==> config.mk <==
export PLATFORM = asap7
export DESIGN_NAME = aes_round_stream
export DESIGN_NICKNAME = d
export VERILOG_FILES = /design/src/rtl/aes_round_stream.sv
export SDC_FILE = /design/constraint.sdc
export NUM_CORES = 2
export LEC_CHECK = 0
export BUFFER_PORTS_ARGS = -buffer_cell BUFx2_ASAP7_75t_R
export CAP_MARGIN = 20
export CORE_MARGIN = 1
export CORE_UTILIZATION = 60
export CORNER = TC
export DETAILED_ROUTE_END_ITERATION = 8
export PLACE_DENSITY = 0.87
export SYNTH_ARGS = -nofsm -noshare
export SYNTH_HDL_FRONTEND = slang
export SYNTH_HIERARCHICAL = 1
export SYNTH_MINIMUM_KEEP_SIZE = 0
export SYNTH_SLANG_ARGS = --single-unit
==> constraint.sdc <==
# times in ps, capacitances in fF
create_clock -name clk -period 325 [get_ports clk]
set_input_delay 16.25 -clock clk [delete_from_list [all_inputs] [get_ports clk]]
set_output_delay 16.25 -clock clk [all_outputs]
set_load 0.5 [all_outputs]
==> src/rtl/aes_round_stream.sv <==
// -----------------------------------------------------------------------------
// aes_round_stream
//
// One AES encryption round per accepted beat, with valid/ready flow control:
// SubBytes -> ShiftRows -> MixColumns (skipped on the final round) ->
// AddRoundKey. The round key, final-round flag and a user tag travel with
// each beat. SB_REG selects a 2-stage pipe (register after SubBytes) or a
// 1-stage pipe (SubBytes feeds the output register combinationally).
//
// Parameters
//   SB_REG     1 = register after SubBytes (latency 2), 0 = latency 1
//   TAG_W      width of the user tag
//
// Ports
//   clk, rst_n        clock; synchronous active-low reset
//   sys_en            global enable; low freezes all state and handshakes
//   in_valid/ready    input handshake
//   in_state/key      state before this round and its round key
//   in_last, in_tag   final-round flag and user tag of the beat
//   out_valid/ready   output handshake
//   out_state         round result
//   out_tag, out_last side fields of the beat on out_state
//
// Optional build macro AES_ROUND_STREAM_DBG_EN adds dbg_sb, dbg_sr and
// dbg_mc: the SubBytes/ShiftRows/MixColumns intermediates of the beat on
// out_state, held in the output stage.
//
// Also contains the combinational helpers aes_shiftrows, aes_mixcolumns and
// aes_addroundkey. Byte n of a state sits at [127-8n -: 8], column-major,
// so byte (row r, column c) is n = 4c + r.
// -----------------------------------------------------------------------------

// ShiftRows: row r rotates left by r columns.
module aes_shiftrows (
    input  logic [127:0] state_i,
    output logic [127:0] state_o
);
    always_comb begin
        // NOTE: every output written in always_comb gets a default first so no latch is inferred.
        state_o = '0;
        for (int c = 0; c < 4; c++) begin
            for (int r = 0; r < 4; r++) begin
                state_o[127 - 8*(4*c + r) -: 8] = state_i[127 - 8*(4*((c + r) % 4) + r) -: 8];
            end
        end
    end
endmodule

// MixColumns: each column multiplied by the fixed circulant {02,03,01,01}.
module aes_mixcolumns (
    input  logic [127:0] state_i,
    output logic [127:0] state_o
);
    function automatic logic [7:0] xtime(input logic [7:0] b);
        return {b[6:0], 1'b0} ^ (b[7] ? 8'h1b : 8'h00);
    endfunction

    for (genvar c = 0; c < 4; c++) begin : g_col
        logic [7:0] a0, a1, a2, a3;
        assign a0 = state_i[127 - 32*c -: 8];
        assign a1 = state_i[119 - 32*c -: 8];
        assign a2 = state_i[111 - 32*c -: 8];
        assign a3 = state_i[103 - 32*c -: 8];

        assign state_o[127 - 32*c -: 8] = xtime(a0) ^ xtime(a1) ^ a1 ^ a2 ^ a3;
        assign state_o[119 - 32*c -: 8] = a0 ^ xtime(a1) ^ xtime(a2) ^ a2 ^ a3;
        assign state_o[111 - 32*c -: 8] = a0 ^ a1 ^ xtime(a2) ^ xtime(a3) ^ a3;
        assign state_o[103 - 32*c -: 8] = xtime(a0) ^ a0 ^ a1 ^ a2 ^ xtime(a3);
    end
endmodule

// AddRoundKey: plain XOR with the round key.
module aes_addroundkey (
    input  logic [127:0] state_i,
    input  logic [127:0] key_i,
    output logic [127:0] state_o
);
    assign state_o = state_i ^ key_i;
endmodule

module aes_round_stream #(
    parameter int unsigned SB_REG = 1,
    parameter int unsigned TAG_W  = 4
) (
    input  logic             clk,
    input  logic             rst_n,
    input  logic             sys_en,
    input  logic             in_valid,
    output logic             in_ready,
    input  logic [127:0]     in_state,
    input  logic [127:0]     in_key,
    input  logic             in_last,
    input  logic [TAG_W-1:0] in_tag,
    output logic             out_valid,
    input  logic             out_ready,
    output logic [127:0]     out_state,
    output logic [TAG_W-1:0] out_tag,
    output logic             out_last
`ifdef AES_ROUND_STREAM_DBG_EN
    ,
    output logic [127:0]     dbg_sb,
    output logic [127:0]     dbg_sr,
    output logic [127:0]     dbg_mc
`endif
);

    // Forward S-box, byte 0x00 in the top byte of the table.
    localparam logic [2047:0] SBOX_TBL = {
        128'h637c777bf26b6fc53001672bfed7ab76,
        128'hca82c97dfa5947f0add4a2af9ca472c0,
        128'hb7fd9326363ff7cc34a5e5f171d83115,
        128'h04c723c31896059a071280e2eb27b275,
        128'h09832c1a1b6e5aa0523bd6b329e32f84,
        128'h53d100ed20fcb15b6acbbe394a4c58cf,
        128'hd0efaafb434d338545f9027f503c9fa8,
        128'h51a3408f929d38f5bcb6da2110fff3d2,
        128'hcd0c13ec5f974417c4a77e3d645d1973,
        128'h60814fdc222a908846eeb814de5e0bdb,
        128'he0323a0a4906245cc2d3ac629195e479,
        128'he7c8376d8dd54ea96c56f4ea657aae08,
        128'hba78252e1ca6b4c6e8dd741f4bbd8b8a,
        128'h703eb5664803f60e613557b986c11d9e,
        128'he1f8981169d98e949b1e87e9ce5528df,
        128'h8ca1890dbfe6426841992d0fb054bb16
    };

    // Entry b lives at bit offset 8*(255-b); 255-b is simply ~b.
    function automatic logic [7:0] sbox(input logic [7:0] b);
        return SBOX_TBL[{~b, 3'b000} +: 8];
    endfunction

    function automatic logic [127:0] sub_bytes(input logic [127:0] s);
        logic [127:0] r;
        r = '0;
        for (int i = 0; i < 16; i++) begin
            r[8*i +: 8] = sbox(s[8*i +: 8]);
        end
        return r;
    endfunction

    // ---------------------------------------------------------------------
    // Stage B (output register) control. It loads when empty or when its
    // beat is being taken this cycle; sys_en low blocks every load.
    // ---------------------------------------------------------------------
    logic             b_valid_q, b_valid_d;
    logic [127:0]     b_state_q, b_state_d;
    logic [TAG_W-1:0] b_tag_q,   b_tag_d;
    logic             b_last_q,  b_last_d;
    logic             b_load;

    assign b_load = sys_en & (~b_valid_q | out_ready);

    // Beat presented to stage B: either stage A's contents or the live input.
    logic             src_valid;
    logic [127:0]     src_sb;
    logic [127:0]     src_key;
    logic             src_last;
    logic [TAG_W-1:0] src_tag;

    if (SB_REG != 0) begin : g_stage_a
        logic             a_valid_q, a_valid_d;
        logic [127:0]     a_sb_q,    a_sb_d;
        logic [127:0]     a_key_q,   a_key_d;
        logic             a_last_q,  a_last_d;
        logic [TAG_W-1:0] a_tag_q,   a_tag_d;
        logic             a_load;

        // Stage A loads when empty or when its beat moves into stage B.
        // in_valid is not in this term, so in_ready never waits on it.
        assign a_load   = sys_en & (~a_valid_q | b_load);
        assign in_ready = rst_n & a_load;

        always_comb begin
            a_valid_d = a_valid_q;
            a_sb_d    = a_sb_q;
            a_key_d   = a_key_q;
            a_last_d  = a_last_q;
            a_tag_d   = a_tag_q;
            if (a_load) begin
                a_valid_d = in_valid;
                if (in_valid) begin
                    a_sb_d   = sub_bytes(in_state);
                    a_key_d  = in_key;
                    a_last_d = in_last;
                    a_tag_d  = in_tag;
                end
            end
        end

        always_ff @(posedge clk) begin
            // NOTE: state registers use non-blocking assignments so every flop samples pre-edge values.
            if (!rst_n) begin
                a_valid_q <= 1'b0;
            end else begin
                a_valid_q <= a_valid_d;
            end
        end

        // NOTE: stage-A payload has no reset; it is only ever consumed when a_valid_q is set.
        always_ff @(posedge clk) begin
            a_sb_q   <= a_sb_d;
            a_key_q  <= a_key_d;
            a_last_q <= a_last_d;
            a_tag_q  <= a_tag_d;
        end

        assign src_valid = a_valid_q;
        assign src_sb    = a_sb_q;
        assign src_key   = a_key_q;
        assign src_last  = a_last_q;
        assign src_tag   = a_tag_q;
    end else begin : g_no_stage_a
        assign in_ready  = rst_n & b_load;
        assign src_valid = in_valid;
        assign src_sb    = sub_bytes(in_state);
        assign src_key   = in_key;
        assign src_last  = in_last;
        assign src_tag   = in_tag;
    end

    // ---------------------------------------------------------------------
    // Round datapath after SubBytes.
    // ---------------------------------------------------------------------
    logic [127:0] sr_w;
    logic [127:0] mc_w;
    logic [127:0] mix_sel;
    logic [127:0] ark_w;

    aes_shiftrows u_shiftrows (
        .state_i (src_sb),
        .state_o (sr_w)
    );

    aes_mixcolumns u_mixcolumns (
        .state_i (sr_w),
        .state_o (mc_w)
    );

    // The final round skips MixColumns.
    assign mix_sel = src_last ? sr_w : mc_w;

    aes_addroundkey u_addroundkey (
        .state_i (mix_sel),
        .key_i   (src_key),
        .state_o (ark_w)
    );

    // ---------------------------------------------------------------------
    // Stage B registers. Payload only changes when a real beat loads, so
    // out_* stay put after a take with nothing behind it.
    // ---------------------------------------------------------------------
    always_comb begin
        b_valid_d = b_valid_q;
        b_state_d = b_state_q;
        b_tag_d   = b_tag_q;
        b_last_d  = b_last_q;
        if (b_load) begin
            b_valid_d = src_valid;
            if (src_valid) begin
                b_state_d = ark_w;
                b_tag_d   = src_tag;
                b_last_d  = src_last;
            end
        end
    end

    always_ff @(posedge clk) begin
        if (!rst_n) begin
            b_valid_q <= 1'b0;
            b_state_q <= '0;
            b_tag_q   <= '0;
            b_last_q  <= 1'b0;
        end else begin
            b_valid_q <= b_valid_d;
            b_state_q <= b_state_d;
            b_tag_q   <= b_tag_d;
            b_last_q  <= b_last_d;
        end
    end

    assign out_valid = b_valid_q;
    assign out_state = b_state_q;
    assign out_tag   = b_tag_q;
    assign out_last  = b_last_q;

`ifdef AES_ROUND_STREAM_DBG_EN
    logic [127:0] dbg_sb_q, dbg_sb_d;
    logic [127:0] dbg_sr_q, dbg_sr_d;
    logic [127:0] dbg_mc_q, dbg_mc_d;

    always_comb begin
        dbg_sb_d = dbg_sb_q;
        dbg_sr_d = dbg_sr_q;
        dbg_mc_d = dbg_mc_q;
        if (b_load && src_valid) begin
            dbg_sb_d = src_sb;
            dbg_sr_d = sr_w;
            dbg_mc_d = mc_w;
        end
    end

    always_ff @(posedge clk) begin
        if (!rst_n) begin
            dbg_sb_q <= '0;
            dbg_sr_q <= '0;
            dbg_mc_q <= '0;
        end else begin
            dbg_sb_q <= dbg_sb_d;
            dbg_sr_q <= dbg_sr_d;
            dbg_mc_q <= dbg_mc_d;
        end
    end

    assign dbg_sb = dbg_sb_q;
    assign dbg_sr = dbg_sr_q;
    assign dbg_mc = dbg_mc_q;
`endif

endmodule

==> flow_summary.toml <==
[yosys]
seq_area_frac_synth = 0.0968
synth-compound-area-share = 0.436
syn_area_per_cell_um2 = 0.107
ys_ff_latch = 396
async_flop_share = 0
synth_xor_area_frac = 0.0885
syn_area_um2 = 1190
synth_comb_area_leader = "compound AO/OA/AOI/OAI gates"
yosys_warnings = 35
synthAdderAreaFrac = 0.00132
syn-num-nets = 11442
synth-simple-area-share = 0.267
ys.flop_type = "DFFHQNx1"
ys_types = 48
netlist_instances = 11176

[critical_path]
cp_cell_sequence = "INVx1 > XNOR2x2 > XNOR2x1 > XNOR2x2 > AND2x2 > AO21x1 > XOR2x1 > OA211x2"
worst_setup_path_start_kind = "register"
worstPathArrival_ps = 406
worstSetupPathType = "reg -> reg"
reg2reg_to = "out_state[37]"
critPathLaunch = "g_stage_a.a_sb_q[21]"
end_kind = "register"
cpMostUsedCell = "XNOR2x2"
cpPeakStageDelay_ps = 58
reg2reg_depth = 8
cp.required_ps = 404
crit_slowest_cell = "DFFHQNx1"
reg2reg_slack_ps = -1
crit_fanout = 3
worstReg2RegStart = "g_stage_a.a_sb_q[21]"
crit_end = "out_state[37]"

[sta]
skew_ps = 15.9
tightest_slew_ps = 161
period_share = 1.00
fin_crit_ps = 326
fin_setup_tns_ps = -1.31
final_hold_viol_count = 0
slew_violations = 0
rsz0062_at_grt = "no"
slew_headroom = 0.497
setup_ws_ps = -1.31
setup_viol = 1
fmax_ghz = 3.06
whs_ps = 2.80

[clock_network]
ctsLongestPathBuffers = 3
cts_made_buffers = 26
h-tree-depth = 1
cts_sinks = 396
insertion_delay_ps = 96
cts_tree = "built"
cts_root_buffer = "BUFx16f"
clk_pin_slew_ps = 18

[global_routing]
grt_util_all_layers = 0.215
grt_pass1_wl_um = 61000
overflow = 0
grt_max_degree = 80
grt_pass1_vias = 107564

[drt]
wl_m2_um = 9950
wl_m3_um = 18600
dr.pass1.iters = 7
vias = 126595
avgRoutedWirePerCell_um = 3.45
wl_m4_um = 9690
vias_per_cell = 10.5
ant_nets = 0
drc_errors = 0
wl_um = 41600
drt-initial-drc-count = 6612

[layout]
multi_input_area_um2 = 946
n_antenna_cell = 0
drive_gt1_frac = 0.424
regArea_um2 = 116
syn2layout_area_growth_pct = 7.85
finalNonFillerCells = 12083
utilization = 0.652
final_nets = 11918
num-fill-cells = 8859

[placed_design]
gp_congestion = 0.726
dp_cells = 11599
numPortBuffers = 400
dp_hpwl_um = 29000

[outcome]
violations = "setup timing"
outcome = "complete, but fails checks"

[pwr]
switching_share = 0.399
p_leak_nw = 1080
ir_drop_v = 0.00709
p_switching_mw = 4.38
clockPowerShare = 0.149
fin_total_pwr_mw = 11.0
p_per_area_nw_per_um2 = 8530
seqPwrFrac = 0.165
internal-power_mw = 6.60
power_frac_comb = 0.687

[floorplanning]
die_w_um = 46.6
core_um2 = 1970
num_rows = 164
io_pins = 401
dieArea_um2 = 2170
initial_core_util = 0.605
fp.dieH_um = 46.6

[hold_path]
min_path_type = "in -> reg"

[job]
drv_cap = 0
[state kept, by name, summed over array words and instances (netlist names)]
register,flops
g_stage_a.a_sb_q,128
g_stage_a.a_tag_q,4
out_state,128
out_last,1
g_stage_a.a_last_q,1
out_valid,1
g_stage_a.a_valid_q,1
out_tag,4
g_stage_a.a_key_q,128
[cells by family (layout without fill, tap and decap cells)]
kind of cell               after synthesis  in the layout
adders and majority gates               12             12
buffers and inverters                 2004           2500
xor gates and xnor gates               635            635
AOI/OAI and AO/OA                     4597           4597
and+or+nand+nor                       3532           3532
DFF                                    396            396
[through the flow]
step                      cell area [um^2]  worst slack [ps]
after floorplan                       1190              15.5
after global placement                1240              7.14
after detailed placement              1240              3.07
after CTS                             1290             0.451
after global routing                  1290            0.0221
final                                 1290             -1.31
[synthesized netlist by cell type (7+ instances only)]
cell type  count  area, um^2
OA31x2        11        2.41
AND5x1        29        3.38
AOI22x1       64        9.33
OR4x1        177        18.1
AO33x2        30        4.37
AO22x1       104        13.6
AND4x1       155        15.8
OR5x1         48        5.60
BUFx6f        12        1.75
BUFx3         97        8.49
OAI21x1      199        23.2
AOI21x1      186        21.7
XNOR2x2      322        51.6
OA33x2        22        3.21
INVx2         21        1.22
BUFx2       1302        94.9
OA22x2        39        5.69
NAND2x1      828        72.4
NAND3x1       16        2.57
AOI211x1      82        14.3
AOI221x1      52        10.6
NOR2x1       298        26.1
NOR3x1         9        1.44
AND3x1       391        34.2
DFFHQNx1     396         115
AO32x1       358        41.8
OAI22x1       38        5.54
AO221x1      481        70.1
XNOR2x1      129        22.6
OA222x2       41        7.17
AO222x2       57        9.97
MAJx2         12        1.57
OA211x2      635        74.1
OA21x2       668        68.2
BUFx4f         7       0.816
AO21x1      1521         133
XOR2x2        55        8.82
OR3x1        482        42.2
XOR2x1       129        22.6
AND2x2       927        81.1
INVx1        565        24.7
OR2x2        167        14.6
[power by group through the flow]
stage	sequential, mW	combinational [mW]	clock (mW)
finish	1.81	7.54	1.63
global route	1.81	7.68	1.66
CTS	1.81	7.35	1.61
detailed placement	1.85	7.23	0
global placement	1.85	7.14	0
floorplan	1.84	6.20	0
[cell usage in the layout, fill, tap and decap left out, drive strengths merged, types with 41 or more instances in the layout]
cell,instances
OA211,635
OR4,177
NAND2,829
OAI21,199
AO21,1521
OA222,41
AOI211,82
AO222,57
OR3,482
XOR2,184
AO22,104
OR5,48
NOR2,301
XNOR2,451
AOI221,52
OA21,668
INV,591
AOI22,64
AND3,391
BUF,1900
AND4,155
DFFHQN,396
AND2,928
AO221,481
AO32,358
AOI21,186
OR2,167
[critical path, delay by kind of cell (launching register included)]
kind | cells | cell delay (ps)
flops | 1 | 58
simple gates | 1 | 19
buf+inv | 1 | 25
compound gates | 2 | 71
xor+xnor | 4 | 135
[final cells by class]
type,count,area share
Multi-Input combinational cell,8776,0.735
Inverter,586,0.0204
Clock inverter,14,0.00288
Clock buffer,34,0.0103
Timing Repair Buffer,1866,0.132
Sequential cell,396,0.0898
Tap cell,411,0.00931
[worst min-delay path by stage]
stage	from	end	slack, ps	cells after the start
6_report	in_key[38]	g_stage_a.a_key_q[38]	3	5
5_1_grt	in_key[100]	g_stage_a.a_key_q[100]	0.04	5
4_1_cts	in_state[63]	g_stage_a.a_sb_q[59]	0.04	4
3_5_place_dp	g_stage_a.a_sb_q[36]	g_stage_a.a_sb_q[36]	53	1
3_3_place_gp	g_stage_a.a_sb_q[36]	g_stage_a.a_sb_q[36]	53	1
2_1_floorplan	in_key[0]	g_stage_a.a_key_q[0]	40	2
[layer usage]
metal | global-route usage | share of wire | up-vias
M1 | - | - | 41759
M2 | 0.460 | 0.24 | 60902
M3 | 0.420 | 0.45 | 19686
M4 | 0.0938 | 0.23 | 3894
M5 | 0.0774 | 0.075 | 332
M6 | 0.00225 | 0.0055 | 22
M7 | 0.00331 | 0.0018 | -
[timing repair]
| action | CTS | global route |
|---|---|---|
| setup buffers | 0 | 0 |
| pin swaps | 0 | 0 |
| gates resized for setup | 3 | 14 |
| hold buffers | 436 | 0 |
| setup endpoints to repair | 5 | 90 |
| hold endpoints to repair | 183 | 0 |
(Power assumes the default switching activity.)
